### src/rtl/ifs_bus_controller_if.sv
// Bus-state controller signal bundle between the interframe-space sequencer and the frame datapath.
// errorPassive exists only when SUSPEND_TRANSMISSION_EN is defined.
interface ifs_bus_controller_if;
  // No valid/ready pairs here: samplePoint, frameReady and endOverload are one-cycle
  // strobes acted on when high; txRequest is a level held until the txGrant pulse.
  logic       samplePoint;
  logic       canRX;
  logic       frameReady;
  logic       endOverload;
  logic       txRequest;
`ifdef SUSPEND_TRANSMISSION_EN
  logic       errorPassive;
`endif
  logic       isStart;
  logic       txGrant;
  logic       isOverload;
  logic       busIdle;
  logic       protocolError;
  logic [2:0] state;

  modport master (
    input  samplePoint, canRX, frameReady, endOverload, txRequest,
`ifdef SUSPEND_TRANSMISSION_EN
    input  errorPassive,
`endif
    output isStart, txGrant, isOverload, busIdle, protocolError, state
  );

  modport slave (
    output samplePoint, canRX, frameReady, endOverload, txRequest,
`ifdef SUSPEND_TRANSMISSION_EN
    output errorPassive,
`endif
    input  isStart, txGrant, isOverload, busIdle, protocolError, state
  );
endinterface

### src/rtl/ifs_bus_controller.sv
// CAN interframe-space bus-state controller: integration, idle, frame, intermission, overload.
// Optional suspend-transmission state enabled by defining SUSPEND_TRANSMISSION_EN.
module ifs_bus_controller #(
  parameter int INTEGRATION_BITS  = 11,
  parameter int INTERMISSION_BITS = 3,
  parameter int MAX_OVERLOAD      = 2,
  parameter int SUSPEND_BITS      = 8
) (
  input logic                  clock,
  input logic                  reset,
  ifs_bus_controller_if.master bus
);
  localparam int CW = $clog2(INTEGRATION_BITS + 1);
  localparam int OW = $clog2(MAX_OVERLOAD + 1);
  localparam logic [CW-1:0] INTEG_END = CW'(INTEGRATION_BITS);
  localparam logic [CW-1:0] INTER_END = CW'(INTERMISSION_BITS);
  localparam logic [CW-1:0] INTER_SOF = CW'(INTERMISSION_BITS - 1);
  localparam logic [OW-1:0] OVL_MAX   = OW'(MAX_OVERLOAD);
`ifdef SUSPEND_TRANSMISSION_EN
  localparam logic [CW-1:0] SUSP_END  = CW'(SUSPEND_BITS);
`endif

  typedef enum logic [2:0] {
    ST_INTEGRATING  = 3'd0,
    ST_IDLE         = 3'd1,
    ST_RECEIVING    = 3'd2,
    ST_INTERMISSION = 3'd3,
    ST_OVERLOAD     = 3'd4,
    ST_SUSPEND      = 3'd5
  } state_e;

  state_e        state_q, state_d;
  logic [CW-1:0] bit_cnt_q, bit_cnt_d, bit_inc;
  logic [OW-1:0] ovl_cnt_q, ovl_cnt_d;
  logic          tx_own_q, tx_own_d;
  logic          is_start_q, is_start_d;
  logic          tx_grant_q, tx_grant_d;
  logic          protocol_error_q, protocol_error_d;
  logic          is_overload_q, bus_idle_q;
  logic          rec, dom;

  assign rec     = bus.samplePoint & bus.canRX;
  assign dom     = bus.samplePoint & ~bus.canRX;
  assign bit_inc = (bit_cnt_q == '1) ? bit_cnt_q : bit_cnt_q + 1'b1;

  always_comb begin
    state_d          = state_q;
    bit_cnt_d        = bit_cnt_q;
    ovl_cnt_d        = ovl_cnt_q;
    tx_own_d         = tx_own_q;
    is_start_d       = 1'b0;
    tx_grant_d       = 1'b0;
    protocol_error_d = 1'b0;
    case (state_q)
      ST_INTEGRATING: begin
        if (rec) begin
          if (bit_inc == INTEG_END) begin
            state_d   = ST_IDLE;
            bit_cnt_d = '0;
          end else begin
            bit_cnt_d = bit_inc;
          end
        end else if (dom) begin
          bit_cnt_d = '0;
        end
      end
      ST_IDLE: begin
        // A dominant bit from another node wins over our own pending request.
        if (dom) begin
          state_d    = ST_RECEIVING;
          is_start_d = 1'b1;
          tx_own_d   = 1'b0;
          ovl_cnt_d  = '0;
        end else if (rec && bus.txRequest) begin
          state_d    = ST_RECEIVING;
          is_start_d = 1'b1;
          tx_grant_d = 1'b1;
          tx_own_d   = 1'b1;
          ovl_cnt_d  = '0;
        end
      end
      ST_RECEIVING: begin
        if (bus.frameReady) begin
          state_d   = ST_INTERMISSION;
          bit_cnt_d = '0;
        end
      end
      ST_INTERMISSION: begin
        if (dom) begin
          if (bit_cnt_q == INTER_SOF) begin
            state_d    = ST_RECEIVING;
            is_start_d = 1'b1;
            tx_own_d   = 1'b0;
            ovl_cnt_d  = '0;
          end else if (ovl_cnt_q < OVL_MAX) begin
            state_d   = ST_OVERLOAD;
            ovl_cnt_d = ovl_cnt_q + 1'b1;
          end else begin
            state_d          = ST_INTEGRATING;
            bit_cnt_d        = '0;
            protocol_error_d = 1'b1;
          end
        end else if (rec) begin
          if (bit_inc == INTER_END) begin
            bit_cnt_d = '0;
            tx_own_d  = 1'b0;
            state_d   = ST_IDLE;
`ifdef SUSPEND_TRANSMISSION_EN
            if (tx_own_q && bus.errorPassive) state_d = ST_SUSPEND;
`endif
          end else begin
            bit_cnt_d = bit_inc;
          end
        end
      end
      ST_OVERLOAD: begin
        if (bus.endOverload) begin
          state_d   = ST_INTERMISSION;
          bit_cnt_d = '0;
        end
      end
`ifdef SUSPEND_TRANSMISSION_EN
      ST_SUSPEND: begin
        if (dom) begin
          state_d    = ST_RECEIVING;
          is_start_d = 1'b1;
          ovl_cnt_d  = '0;
        end else if (rec) begin
          if (bit_inc == SUSP_END) begin
            state_d   = ST_IDLE;
            bit_cnt_d = '0;
          end else begin
            bit_cnt_d = bit_inc;
          end
        end
      end
`endif
      default: begin
        state_d   = ST_INTEGRATING;
        bit_cnt_d = '0;
      end
    endcase
  end

  always_ff @(posedge clock) begin
    if (reset) begin
      state_q          <= ST_INTEGRATING;
      bit_cnt_q        <= '0;
      ovl_cnt_q        <= '0;
      tx_own_q         <= 1'b0;
      is_start_q       <= 1'b0;
      tx_grant_q       <= 1'b0;
      protocol_error_q <= 1'b0;
      is_overload_q    <= 1'b0;
      bus_idle_q       <= 1'b0;
    end else begin
      state_q          <= state_d;
      bit_cnt_q        <= bit_cnt_d;
      ovl_cnt_q        <= ovl_cnt_d;
      tx_own_q         <= tx_own_d;
      is_start_q       <= is_start_d;
      tx_grant_q       <= tx_grant_d;
      protocol_error_q <= protocol_error_d;
      is_overload_q    <= (state_d == ST_OVERLOAD);
      bus_idle_q       <= (state_d == ST_IDLE);
    end
  end

  assign bus.isStart       = is_start_q;
  assign bus.txGrant       = tx_grant_q;
  assign bus.isOverload    = is_overload_q;
  assign bus.busIdle       = bus_idle_q;
  assign bus.protocolError = protocol_error_q;
  assign bus.state         = state_q;
endmodule

### src/flat_wrapper.sv
// flat-port wrapper written by rule: the top's interface ports become plain ports
module ifs_bus_controller_flat 
#(
  parameter int INTEGRATION_BITS  = 11,
  parameter int INTERMISSION_BITS = 3,
  parameter int MAX_OVERLOAD      = 2,
  parameter int SUSPEND_BITS      = 8
)
  (clock, reset, bus_samplePoint, bus_canRX, bus_frameReady, bus_endOverload, bus_txRequest, bus_isStart, bus_txGrant, bus_isOverload, bus_busIdle, bus_protocolError, bus_state);
  ifs_bus_controller_if bus_i ();
  input logic clock;
  input logic reset;
  input wire logic [$bits(bus_i.samplePoint)-1:0] bus_samplePoint;
  input wire logic [$bits(bus_i.canRX)-1:0] bus_canRX;
  input wire logic [$bits(bus_i.frameReady)-1:0] bus_frameReady;
  input wire logic [$bits(bus_i.endOverload)-1:0] bus_endOverload;
  input wire logic [$bits(bus_i.txRequest)-1:0] bus_txRequest;
  output wire logic [$bits(bus_i.isStart)-1:0] bus_isStart;
  output wire logic [$bits(bus_i.txGrant)-1:0] bus_txGrant;
  output wire logic [$bits(bus_i.isOverload)-1:0] bus_isOverload;
  output wire logic [$bits(bus_i.busIdle)-1:0] bus_busIdle;
  output wire logic [$bits(bus_i.protocolError)-1:0] bus_protocolError;
  output wire logic [$bits(bus_i.state)-1:0] bus_state;
  assign bus_i.samplePoint = bus_samplePoint;
  assign bus_i.canRX = bus_canRX;
  assign bus_i.frameReady = bus_frameReady;
  assign bus_i.endOverload = bus_endOverload;
  assign bus_i.txRequest = bus_txRequest;
  assign bus_isStart = bus_i.isStart;
  assign bus_txGrant = bus_i.txGrant;
  assign bus_isOverload = bus_i.isOverload;
  assign bus_busIdle = bus_i.busIdle;
  assign bus_protocolError = bus_i.protocolError;
  assign bus_state = bus_i.state;
  ifs_bus_controller #(.INTEGRATION_BITS(INTEGRATION_BITS), .INTERMISSION_BITS(INTERMISSION_BITS), .MAX_OVERLOAD(MAX_OVERLOAD), .SUSPEND_BITS(SUSPEND_BITS)) u_core (.clock(clock), .reset(reset), .bus(bus_i));
endmodule
### config.mk
export PLATFORM = ihp-sg13g2
export DESIGN_NAME = ifs_bus_controller_flat
export DESIGN_NICKNAME = d
export VERILOG_FILES = /design/src/rtl/ifs_bus_controller_if.sv /design/src/rtl/ifs_bus_controller.sv /design/src/flat_wrapper.sv
export SDC_FILE = /design/constraint.sdc
export NUM_CORES = 1
export LEC_CHECK = 0
export BUFFER_PORTS_ARGS = -buffer_cell sg13g2_buf_2
export CORE_AREA = 20 20 83 86
export CTS_CLUSTER_DIAMETER = 80
export DETAILED_ROUTE_END_ITERATION = 10
export DIE_AREA = 0 0 103 106
export PLACE_DENSITY_LB_ADDON = 0.08
export SETUP_SLACK_MARGIN = 0.3
export SYNTH_ARGS = -nofsm -noshare
export SYNTH_HDL_FRONTEND = slang
export SYNTH_SLANG_ARGS = --single-unit
### constraint.sdc
create_clock -name clock -period 1.4 [get_ports clock]
set_clock_uncertainty 0.05 [all_clocks]
set_input_delay 0.28 -clock clock [delete_from_list [all_inputs] [get_ports clock]]
set_output_delay 0.28 -clock clock [all_outputs]
set_load 0.005 [all_outputs]
==> results of run 1 <==
[synth_stat cells, types with 3 or more instances]
master	n
nor2b_1	6
inv_1	5
a221oi_1	7
nand3b_1	4
nand2_1	8
nand3_1	5
nor2_1	6
a21o_1	4
nand2b_1	6
buf_8	3
a21oi_1	7
dfrbpq_1	13
nor4_1	4
[sequential cells by signal (all words and copies together), names as in the netlist]
register / flops
u_core.bus.txGrant: 1
u_core.ovl_cnt_q: 2
u_core.bus.state: 3
u_core.bus.isStart: 1
u_core.bus.busIdle: 1
u_core.bus.protocolError: 1
u_core.bit_cnt_q: 4
[metal layers]
layer   vias up  wire length (um)  share of wire (%)  GRT usage, %
Metal1      436                 -                  -             -
Metal2      329              1520                 56          9.61
Metal3        4              1170                 43          5.40
Metal4        0                34                1.2             0
Metal5        -                 0                  0             0
[kinds of logic after synthesis]
group           Yosys count  synth area share [%]
xor+xnor                  1                 0.978
simple gates             47                  30.2
flops                    13                  42.9
buf+inv                  11                  8.19
other cells               1                 0.489
compound gates           22                  17.2
[power groups by stage]
stage                     logic, uW  clock network (uW)  registers [uW]
after floorplan                23.9                   0             510
after global placement         35.9                   0             510
after detailed placement       35.8                   0             510
after CTS                      41.0                 134             497
after global routing           47.9                 145             496
final                          43.6                 125             499
[area by class of cell]
type	instances	area [um2]
inverter	5	27.2
clock inverter	1	5.44
clock buffer	3	27.2
fill	231	1890
timing repair buffer	39	334
sequential	13	644
tie	13	94.3
multi-input combinational	70	751
[placed cells by master, fill, tap and decap left out]
master / netlist / routed
buf_8: 3 / 1
nand2_1: 8 / 7
nand2b_1: 6 / 5
nand3_1: 5 / 5
buf_2: 1 / 22
dfrbpq_2: 0 / 4
and3_1: 1 / 1
nand4_1: 2 / 2
and2_1: 1 / 1
o21ai_1: 2 / 2
a21o_1: 4 / 4
a221oi_1: 7 / 7
buf_1: 2 / 19
nor2b_1: 6 / 5
nor4_2: 1 / 2
nor2b_2: 1 / 2
nand2_2: 0 / 1
nand3b_1: 4 / 4
nor2_1: 6 / 5
xnor2_1: 1 / 1
nor3_1: 1 / 1
nand2b_2: 0 / 1
a22oi_1: 2 / 2
nor4_1: 4 / 3
tiehi: 1 / 13
nor2_2: 1 / 2
dfrbpq_1: 13 / 9
inv_1: 5 / 6
a21oi_1: 7 / 6
a21oi_2: 0 / 1
[worst register-to-register path: stages, from the launching register on]
cell and delay, ns:
dfrbpq_2 0.21, buf_8 0.08, xnor2_1 0.10, a221oi_1 0.15, a221oi_1 0.07, buf_2 0.11
buf_2 0.08, buf_1 0.07, a221oi_1 0.12
[worst min path at each step]
stage,to,depth (start not counted)
after floorplan,u_core.ovl_cnt_q[0],2
after global placement,u_core.ovl_cnt_q[0],2
after detailed placement,u_core.ovl_cnt_q[0],2
after CTS,u_core.bus.state[1],2
after global routing,u_core.bit_cnt_q[2],2
final,u_core.bus.state[1],2
[per-stage QoR]
| step | power [uW] | hold WS [ns] |
|---|---|---|
| final | 668 | 0.225 |
| after global routing | 689 | 0.219 |
| after CTS | 672 | 0.222 |
| after detailed placement | 546 | 0.239 |
| after global placement | 546 | 0.252 |
| after floorplan | 534 | 0.224 |
[timing repair]
item	4_1_cts	5_1_grt
setup endpoints to repair	9	11
pin swaps	8	2
setup buffers	12	2
gates resized for setup	9	7
==> impl_summary.log, run 1 <==
[metrics] count of standard-cell rows: 16
[metrics] switching fraction of total power: around 16%
[metrics] pins over their fanout limit: 0
[metrics] Final Hold Violating Endpoints: 0
[metrics] number of H-tree levels: 1
[metrics] vias in the first global route: about 770
[metrics] DIE AREA: between 10,000 and 15,000 um2
[metrics] # clock sinks: 13
[metrics] clock tree from TritonCTS: done
[metrics] share of the synthesized area in the top cell type: between 40 and 50%
[metrics] initial core utilization: between 30% and 40%
[metrics] die width: 103 um
[metrics] die height: roughly 110 um
[metrics] Hold-fix buffers, CTS: 0
[metrics] number of vias per cell after detailed routing: 5.34
[metrics] synth warn: 1
[metrics] Worst Setup Slack, final: about 0.22 ns
[metrics] internal power: about 560 uW
[metrics] number of maximum-capacitance constraint violations: 0
[metrics] Max Buffers Root-to-Sink: 2
[metrics] max-slew violations: 0
[metrics] global-route wire length before repair: ~4300 um
[metrics] total number of nets in the final design: between 150 and 200
[metrics] worst stage delay on the critical path: 0.21 ns
[metrics] initial antenna violation count: 0
[metrics] # Taps: 0
[metrics] Reg-to-Reg End: u_core.bit_cnt_q[3]
[metrics] timing endpoint of the critical path: u_core.bit_cnt_q[3]
[metrics] final standard cell area without fillers: between 1500 and 2000 um2
[metrics] Post-Route Setup TNS: 0 ns
[metrics] Util after Layout: around 50%
[metrics] clock-pin slew reported for the worst setup and hold paths after clock tree synthesis: roughly 0.080 ns
[metrics] post-DP HPWL: roughly 2100 um
[metrics] minimum clock period after layout: between 1 and 1.5 ns
[metrics] post-layout instance count excluding filler cells: 144
[metrics] net switching power: ~110 uW
[metrics] startpoint kind of the worst setup timing path: flip-flop
[metrics] status: complete, no violations
[metrics] Slowest cell on crit path: dfrbpq_2
[metrics] Root Driver: buf_2
[metrics] proportion of layout cells with a drive suffix above 1: 25.0%
[metrics] Antenna Nets Post-Route: 0
[metrics] required time at the endpoint of the critical path: about 1.4 ns
[metrics] final global-route overflow total: 0
[metrics] IO Pins: 15
[metrics] average instance area after synthesis: between 15 and 20 um2
[metrics] DP Area: about 1700 um2
[metrics] number of iterations in the first detailed-routing pass: 4
[metrics] Worst Hold Class: in2reg
[metrics] Worst IR Drop VDD: around 2600 uV
[metrics] number of violations reported at the end of detailed-routing iteration 0: 37
[metrics] Stages on worst setup path: 8
[metrics] RR Startpoint: u_core.bus.state[1]
[metrics] portion of total power attributed to sequential cells: roughly three quarters
[metrics] portion of the post-synthesis area used by sequential elements: a little over two fifths
[metrics] crit path capture type: flip-flop
[metrics] Max Fanout on Critical Path: 7
[metrics] Area contributors post-synth: dfrbpq_1, a221oi_1, buf_8
[metrics] total instance count after detailed placement: about 130
[metrics] path depth of the worst reg2reg path: 8
[metrics] cell accounting for the most synthesized area: dfrbpq_1
[metrics] RSZ-0062 raised after global routing: true
[metrics] P per Cell Area: approximately 350 nW/um2
[metrics] area growth from synthesis to final layout: 26.9%
[metrics] count of unique library cells instantiated by Yosys: 26
[metrics] average wire per standard cell: 18.9 um
[metrics] P_leak: about 0.13 uW
[metrics] launching instance or port of the critical path: u_core.bus.state[1]
[metrics] total setup violations reported at the end of the flow: 0
[metrics] DRC violations left: 0
[metrics] startpoint of the tightest hold check path: reset
[metrics] data arrival time of the critical path: roughly 1.2 ns
[metrics] fraction of power consumed by combinational cells: ~6.5%
[metrics] setup slack of the most critical reg-to-reg path: 0.22 ns
[metrics] clock power share: roughly a fifth
[metrics] antenna diode instance count: 0
[metrics] maximum number of pins on one net before global-route repair: 9
[metrics] Relative slew margins: 93.4%
[metrics] GRT Overall Usage: about 3.6%
[metrics] family of cells with the greatest summed delay on the critical path: buffers and inverters
[metrics] final weighted congestion in routability-driven placement: a little under 0.5
[metrics] number of standard cells after synthesis: 95
[metrics] worst setup slack after placement: 0.106 ns
[metrics] CP Cell Sequence: buf_8 -> xnor2_1 -> a221oi_1 -> a221oi_1 -> buf_2 -> buf_2 -> buf_1 -> a221oi_1
[metrics] Inserted Clock Buffers: 3
[metrics] measured slew at the worst slew-check pin: between 0.15 and 0.2 ns
[metrics] Fmax achieved: approximately 850 MHz
[metrics] count of port buffers added during placement: 14
[metrics] Final Cycle Share: between 80% and 90%
[metrics] flip-flop and latch count after synthesis: 13
[metrics] number of vias after detailed routing: around 770
[metrics] start-to-end type of the worst setup path: reg2reg
[metrics] Final Routed Wirelength: approximately 2700 um
[metrics] worst path bufs/invs: 4
[metrics] top flip-flop cell by instance count after synthesis: dfrbpq_1
[metrics] placeable core area: 3770 um2
[metrics] worst skew pair latency: between 0.15 and 0.2 ns
[metrics] post-synthesis cell area: ~1500 um2
[metrics] cell mode on critical path: a221oi_1
No activity file was read; power rests on OpenSTA's default activity.
==> run 2, diff against run 1 <==
==> constraint.sdc (replaced) <==
create_clock -name clock -period 1.1 [get_ports clock]
set_clock_uncertainty 0.05 [all_clocks]
set_input_delay 0.22 -clock clock [delete_from_list [all_inputs] [get_ports clock]]
set_output_delay 0.22 -clock clock [all_outputs]
set_load 0.005 [all_outputs]
==> run 2 against run 1 <==
  * The run now ends with negative setup slack unresolved
  * Routed wire length rose by 8.2%
  * Core utilization grew 4.6 points
  * Combinational power grew 45%
  * Via count increased by 5.6%
  * Sequential share of layout area decreased by 2.9 points
  * Fmax rose by 7.5%
  * Final area rose by 9.2%
  * Critical endpoint is now u_core.bit_cnt_q[1]
  * Largest power group unchanged
==> impl_summary.log, run 2 (synthesized netlist as in run 1, its figures left out) <==
[metrics] number of violations reported at the end of detailed-routing iteration 0: 67 (+81%)
[metrics] DRC violations left: 0 (unchanged)
[metrics] internal power: 720 uW (+28%)
[metrics] Antenna Nets Post-Route: 0 (unchanged)
[metrics] Root Driver: buf_2
[metrics] switching fraction of total power: 15.2% (-0.53 points)
[metrics] Max Buffers Root-to-Sink: 2 (unchanged)
[metrics] CP Cell Sequence: xnor2_1 -> a221oi_1 -> a221oi_1 -> buf_2 -> buf_8 -> nand2_2 -> a221oi_1
[metrics] Util after Layout: 54.5% (+4.6 points)
[metrics] placeable core area: 3770 um2 (unchanged)
[metrics] Worst Setup Slack, final: -0.000254 ns (-0.217 ns)
[metrics] antenna diode instance count: 0 (unchanged)
[metrics] IO Pins: 15 (unchanged)
[metrics] worst stage delay on the critical path: 0.23 ns (+0.02 ns)
[metrics] P_leak: 0.116 uW (-7.3%)
[metrics] Final Cycle Share: 100% (+16 points)
[metrics] worst skew pair latency: 0.17 ns (about the same)
[metrics] Inserted Clock Buffers: 3 (unchanged)
[metrics] most common cell after layout, fill and taps aside: buf_1
[metrics] Hold-fix buffers, CTS: 0 (unchanged)
[metrics] minimum clock period after layout: 1.10 ns (-0.0830 ns)
[metrics] P per Cell Area: 413 nW/um2 (+17%)
[metrics] status: finished with violations
[metrics] total number of nets in the final design: 162 (+6.6%)
[metrics] RR Startpoint: u_core.bus.state[0]
[metrics] die height: 106 um (unchanged)
[metrics] global-route wire length before repair: 4940 um (+14%)
[metrics] count of port buffers added during placement: 14 (unchanged)
[metrics] final global-route overflow total: 0 (unchanged)
[metrics] required time at the endpoint of the critical path: 1.09 ns (-0.31 ns)
[metrics] failing checks: negative setup slack
[metrics] post-route total power: 849 uW (+27%)
[metrics] pins over their fanout limit: 0 (unchanged)
[metrics] final worst hold slack: 0.185 ns (-0.0396 ns)
[metrics] final standard cell area without fillers: 2060 um2 (+9.2%)
[metrics] RSZ-0062 raised after global routing: true
[metrics] launching instance or port of the critical path: u_core.bus.state[0]
[metrics] clock power share: 17.7% (-1.1 points)
[metrics] Max Fanout on Critical Path: 5 (-2)
[metrics] initial core utilization: 39.3% (unchanged)
[metrics] fraction of power consumed by combinational cells: 7.4% (+0.9 points)
[metrics] number of flip-flops in the largest register: 4 (unchanged)
[metrics] Final Hold Violating Endpoints: 0 (unchanged)
[metrics] die width: 103 um (unchanged)
[metrics] # Taps: 0 (unchanged)
[metrics] data arrival time of the critical path: 1.09 ns (-0.09 ns)
[metrics] Post-Route Setup TNS: -0.000254 ns (-0.000254 ns)
[metrics] number of H-tree levels: 1 (unchanged)
[metrics] DP Area: 1830 um2 (+8.5%)
[metrics] crit path capture type: flip-flop
[metrics] number of maximum-capacitance constraint violations: 0 (unchanged)
[metrics] max-slew violations: 0 (unchanged)
[metrics] measured slew at the worst slew-check pin: 0.188 ns (+0.0229 ns)
[metrics] count of standard-cell rows: 16 (unchanged)
[metrics] clock tree from TritonCTS: done
[metrics] cell mode on critical path: a221oi_1
[metrics] Slowest cell on crit path: dfrbpq_2
[metrics] maximum number of pins on one net before global-route repair: 9 (unchanged)
[metrics] initial antenna violation count: 0 (unchanged)
[metrics] Fmax achieved: 909 MHz (+7.5%)
[metrics] Worst Hold Class: in2reg
[metrics] average wire per standard cell: 19.1 um (+1.2%)
[metrics] Worst IR Drop VDD: 5060 uV (+92%)
[metrics] total setup violations reported at the end of the flow: 1 (+1)
[metrics] number of vias per cell after detailed routing: 5.27 (-1.3%)
[metrics] clock-pin slew reported for the worst setup and hold paths after clock tree synthesis: 0.07 ns (about the same)
[metrics] number of iterations in the first detailed-routing pass: 4 (unchanged)
[metrics] Final Routed Wirelength: 2950 um (+8.2%)
[metrics] startpoint of the tightest hold check path: reset
[metrics] # clock sinks: 13 (unchanged)
[metrics] portion of total power attributed to sequential cells: 74.9% (+0.2 points)
[metrics] DIE AREA: 10,900 um2 (unchanged)
[metrics] vias in the first global route: 853 (+12%)
[metrics] post-DP HPWL: 2320 um (+11%)
[metrics] final weighted congestion in routability-driven placement: 0.483 (-1.5%)
[metrics] Relative slew margins: 92.5% (-0.91 points)
[metrics] startpoint kind of the worst setup timing path: flip-flop
[metrics] start-to-end type of the worst setup path: reg2reg
[metrics] area growth from synthesis to final layout: 38.5%
[metrics] most frequent cells in the layout: buf_1, buf_2, tiehi
[metrics] proportion of layout cells with a drive suffix above 1: 29.2% (+4.2 points)
[metrics] number of vias after detailed routing: 812 (+5.6%)
[metrics] net switching power: 129 uW (+23%)
[metrics] register with the highest flop count: u_core.bit_cnt_q
[metrics] GRT Overall Usage: 4.08% (+0.49 points)
## run 2: cell count changes in the layout (fill, tap and decap cells not counted)
| cell | delta |
|---|---|
| buf_1 | +8 |
| buf_8 | +3 |
| a21oi_1 | -2 |
| a21oi_2 | +2 |
| buf_2 | -2 |
| nor2_1 | -2 |
| nor2_2 | +2 |
| nor4_1 | -2 |
| nor4_2 | +2 |
| buf_4 | +1 |
| nor3_1 | -1 |
| nor3_2 | +1 |
## run 2: layer usage
layer   track usage [%]  routed length, um  vias up
Metal4                0                 44        0
Metal5                0                  0        -
Metal3             6.35               1230        6
Metal1                -                  -      454
Metal2             10.6               1670      352
## run 2: critical path: cells and delay by family (launching register included)
family	cells	cell delay, ns
AOI/OAI and AO/OA	3	0.33
and+or+nand+nor	1	0.04
DFF	1	0.23
xor gates and xnor gates	1	0.10
buffers and inverters	2	0.21
## run 2: per-stage QoR
step / instances / setup WS [ns]
after floorplan: 107 / 0.0545
after global placement: 142 / -0.0374
after detailed placement: 142 / -0.0731
after CTS: 151 / -0.0138
after global routing: 154 / -0.136
final: 154 / -0.000254
## run 2: final timing paths
path / end / slack, ns / cells after the start
hold / removal: u_core.bus.protocolError / 0.19 / 2
setup / recovery: u_core.bit_cnt_q[1] / -0.0003 / 7
setup reg to reg: u_core.bit_cnt_q[1] / -0.0003 / 7
hold reg to reg: u_core.ovl_cnt_q[0] / 0.26 / 2
## run 2: timing repair
item / in CTS / in global routing
endpoints found under the setup margin: 17 / 17
setup buffers: 5 / 3
pin swaps: 4 / 3
gates resized for setup: 13 / 6
## run 2: final cells by class
class / instances / area, um2
Multi-Input combinational cell: 70 / 798
Sequential cell: 13 / 644
Timing Repair Buffer: 49 / 459
Inverter: 5 / 27.2
Clock inverter: 1 / 5.44
Tie cell: 13 / 94.3
Fill cell: 227 / 1720
Clock buffer: 3 / 27.2
## run 2: power groups by stage
stage | sequential (uW) | clock (uW) | combinational [uW]
floorplan | 650 | 0 | 30.6
global placement | 650 | 0 | 52.9
detailed placement | 650 | 0 | 53.8
CTS | 635 | 160 | 60.5
global route | 633 | 174 | 71.3
finish | 636 | 150 | 63.3
==> run 3, diff against run 2 <==
--- a/config.mk
+++ b/config.mk
@@ -11,7 +11,6 @@
 export DETAILED_ROUTE_END_ITERATION = 10
 export DIE_AREA = 0 0 103 106
 export PLACE_DENSITY_LB_ADDON = 0.08
-export SETUP_SLACK_MARGIN = 0.3
 export SYNTH_ARGS = -nofsm -noshare
 export SYNTH_HDL_FRONTEND = slang
 export SYNTH_SLANG_ARGS = --single-unit
==> run 3 against run 2 <==
  * The flow still finishes with violations (negative setup slack)
  * Core utilization down 2.1 points
  * Routed wire length decreased by 3.2%
  * Sequential cell count unchanged
  * Sequential power hardly changed
  * Largest power group unchanged
==> impl_summary.log, run 3 (synthesized netlist as in run 1, its figures left out) <==
[metrics] fraction of power consumed by combinational cells: 7.0% (-0.4 points)
[metrics] Util after Layout: 52.4% (-2.1 points)
[metrics] proportion of layout cells with a drive suffix above 1: 25.8% (-3.4 points)
[metrics] number of vias per cell after detailed routing: 5.51 (+4.5%)
[metrics] Post-Route Setup TNS: -0.0595 ns (-0.0592 ns)
[metrics] crit path capture type: flip-flop
[metrics] post-layout instance count excluding filler cells: 155 (+0.65%)
[metrics] Worst Setup Slack, final: -0.0523 ns (-0.0521 ns)
[metrics] RSZ-0062 raised after global routing: true
[metrics] internal power: 717 uW (-0.36%)
[metrics] Filler Cells Inserted: 240 (+5.7%)
[metrics] Max Buffers Root-to-Sink: 2 (unchanged)
[metrics] sequential cell area: 640 um2 (-0.56%)
[metrics] clock-pin slew reported for the worst setup and hold paths after clock tree synthesis: 0.08 ns (about the same)
[metrics] clock power share: 18.4% (+0.7 points)
[metrics] Worst IR Drop VDD: 2940 uV (-42%)
[metrics] total number of nets in the final design: 163 (+0.62%)
[metrics] vias in the first global route: 827 (-3.0%)
[metrics] Metal3 wire length: 1250 um (+1.8%)
[metrics] average wire per standard cell: 18.4 um (-3.8%)
[metrics] measured slew at the worst slew-check pin: 0.170 ns (-0.0185 ns)
[metrics] most frequent cells in the layout: buf_1, buf_2, tiehi
[metrics] total instance count after detailed placement: 145 (+2.1%)
[metrics] count of standard-cell rows: 16 (unchanged)
[metrics] start-to-end type of the worst setup path: reg2reg
[metrics] Relative slew margins: 93.2% (+0.74 points)
[metrics] pins over their fanout limit: 0 (unchanged)
[metrics] total setup violations reported at the end of the flow: 2 (+1)
[metrics] failing checks: negative setup slack
[metrics] count of port buffers added during placement: 14 (unchanged)
[metrics] antenna diode instance count: 0 (unchanged)
[metrics] IO Pins: 15 (unchanged)
[metrics] Final Routed Wirelength: 2850 um (-3.2%)
[metrics] Hold-fix buffers, CTS: 0 (unchanged)
[metrics] Worst Hold Class: in2reg
[metrics] path depth of the worst reg2reg path: 6 (-1)
[metrics] final worst hold slack: 0.172 ns (-0.0133 ns)
[metrics] startpoint of the tightest hold check path: reset
[metrics] register with the highest flop count: u_core.bit_cnt_q
[metrics] number of vias after detailed routing: 854 (+5.2%)
[metrics] GRT Overall Usage: 3.82% (-0.26 points)
[metrics] P per Cell Area: 431 nW/um2 (+4.2%)
[metrics] area of combinational cells with multiple inputs: 777 um2 (-2.7%)
[metrics] Fmax achieved: 868 MHz (-4.5%)
[metrics] final weighted congestion in routability-driven placement: 0.483 (about the same)
[metrics] startpoint kind of the worst setup timing path: flip-flop
[metrics] net switching power: 133 uW (+3.1%)
[metrics] maximum number of pins on one net before global-route repair: 9 (unchanged)
[metrics] count of cells along the worst hold path: 2 (unchanged)
[metrics] most common cell after layout, fill and taps aside: buf_1
[metrics] max-slew violations: 0 (unchanged)
[metrics] number of H-tree levels: 1 (unchanged)
[metrics] # Taps: 0 (unchanged)
[metrics] area growth from synthesis to final layout: 33.1%
[metrics] total Metal4 wirelength after detailed routing: 108 um (+150%)
[metrics] initial antenna violation count: 0 (unchanged)
[metrics] Root Driver: buf_2
[metrics] P_leak: 0.115 uW (-0.38%)
[metrics] die height: 106 um (unchanged)
[metrics] final global-route overflow total: 0 (unchanged)
[metrics] setup slack of the most critical reg-to-reg path: -0.05 ns (-0.05 ns)
[metrics] portion of total power attributed to sequential cells: 74.5% (-0.4 points)
[metrics] required time at the endpoint of the critical path: 1.07 ns (-0.02 ns)
[metrics] switching fraction of total power: 15.7% (+0.44 points)
[metrics] post-DP HPWL: 2290 um (-1.4%)
[metrics] worst setup slack after placement: -0.120 ns (-0.0474 ns)
[metrics] data arrival time of the critical path: 1.13 ns (+0.04 ns)
[metrics] end of the worst hold path: u_core.bus.state[1]
[metrics] Max Fanout on Critical Path: 4 (-1)
[metrics] die width: 103 um (unchanged)
[metrics] number of violations reported at the end of detailed-routing iteration 0: 68 (+1.5%)
[metrics] # clock sinks: 13 (unchanged)
[metrics] global-route wire length before repair: 4620 um (-6.6%)
[metrics] RR Startpoint: u_core.bit_cnt_q[1]
[metrics] initial core utilization: 39.3% (unchanged)
[metrics] Antenna Nets Post-Route: 0 (unchanged)
[metrics] status: finished with violations
[metrics] WL Metal2: 1490 um (-11%)
[metrics] Inserted Clock Buffers: 3 (unchanged)
[metrics] minimum clock period after layout: 1.15 ns (+0.0521 ns)
[metrics] Final Hold Violating Endpoints: 0 (unchanged)
[metrics] worst skew pair latency: 0.18 ns (about the same)
[metrics] Reg-to-Reg End: u_core.bit_cnt_q[3]
[metrics] Final Cycle Share: 105% (+4.7 points)
[metrics] DRC violations left: 0 (unchanged)
[metrics] placeable core area: 3770 um2 (unchanged)
[metrics] DIE AREA: 10,900 um2 (unchanged)
[metrics] number of flip-flops in the largest register: 4 (unchanged)
[metrics] clock tree from TritonCTS: done
[metrics] number of maximum-capacitance constraint violations: 0 (unchanged)
[metrics] number of iterations in the first detailed-routing pass: 4 (unchanged)
[run 3: changes by cell type in the layout (fill, tap and decap cells not counted), moves of 2 or more]
cell	before	now
nor4_2	4	2
buf_2	20	22
nor4_1	1	3
nor2b_1	5	3
buf_1	27	30
buf_8	4	0
nor2b_2	2	4
dfrbpq_1	9	11
dfrbpq_2	4	2
[run 3: final cells by class]
class,count,area share (%)
clock buffers,3,1.38
multi-input cells,70,39.3
repair buffers,50,20.5
clock inverters,1,0.275
tie cells,13,4.78
inverters,5,1.38
flip-flops and latches,13,32.4
[run 3: routing by layer]
layer | GRT usage, % | vias up | part of all wire, %
Metal5 | 0 | - | 0
Metal4 | 0 | 0 | 3.8
Metal3 | 5.43 | 26 | 44
Metal2 | 10.7 | 373 | 52
Metal1 | - | 455 | -
[run 3: stage by stage]
| step | instance area (um2) | power [uW] |
|---|---|---|
| after global routing | 1980 | 877 |
| after global placement | 1830 | 701 |
| after detailed placement | 1830 | 701 |
| final | 1980 | 851 |
| after CTS | 1910 | 859 |
| after floorplan | 1570 | 679 |
[run 3: worst max path at each step]
| stage | startpoint | end | slack, ns |
|---|---|---|---|
| final | u_core.bit_cnt_q[1] | u_core.bit_cnt_q[3] | -0.05 |
| after global routing | u_core.bus.state[1] | u_core.bit_cnt_q[3] | -0.13 |
| after CTS | u_core.bit_cnt_q[1] | u_core.bit_cnt_q[3] | -0.05 |
| after detailed placement | bus_samplePoint | u_core.bit_cnt_q[1] | -0.12 |
| after global placement | bus_samplePoint | u_core.bit_cnt_q[2] | -0.1 |
| after floorplan | u_core.bus.state[2] | u_core.bit_cnt_q[3] | 0.002 |
[run 3: worst max-delay path: stages, from the launching register on]
cell and delay (ns):
dfrbpq_1 0.20, nor2b_2 0.08, a21o_1 0.12, a221oi_1 0.13, buf_2 0.12, nand4_1 0.12, a221oi_1 0.17
[run 3: what timing repair did]
| action | in CTS | in global routing |
|---|---|---|
| gates resized for setup | 6 | 12 |
| cloned | 0 | 0 |
| setup buffers | 5 | 1 |
| pin swaps | 7 | 8 |
| setup endpoints to repair | 9 | 11 |
| hold endpoints to repair | 0 | 0 |
[run 3: power by group through the flow]
stage          Clock (uW)  Combinational, uW  Sequential [uW]
3_3_place_gp            0               52.1              649
3_5_place_dp            0               52.6              649
2_1_floorplan           0               30.4              649
5_1_grt               180               66.1              632
4_1_cts               169               57.0              632
6_report              157               59.8              634
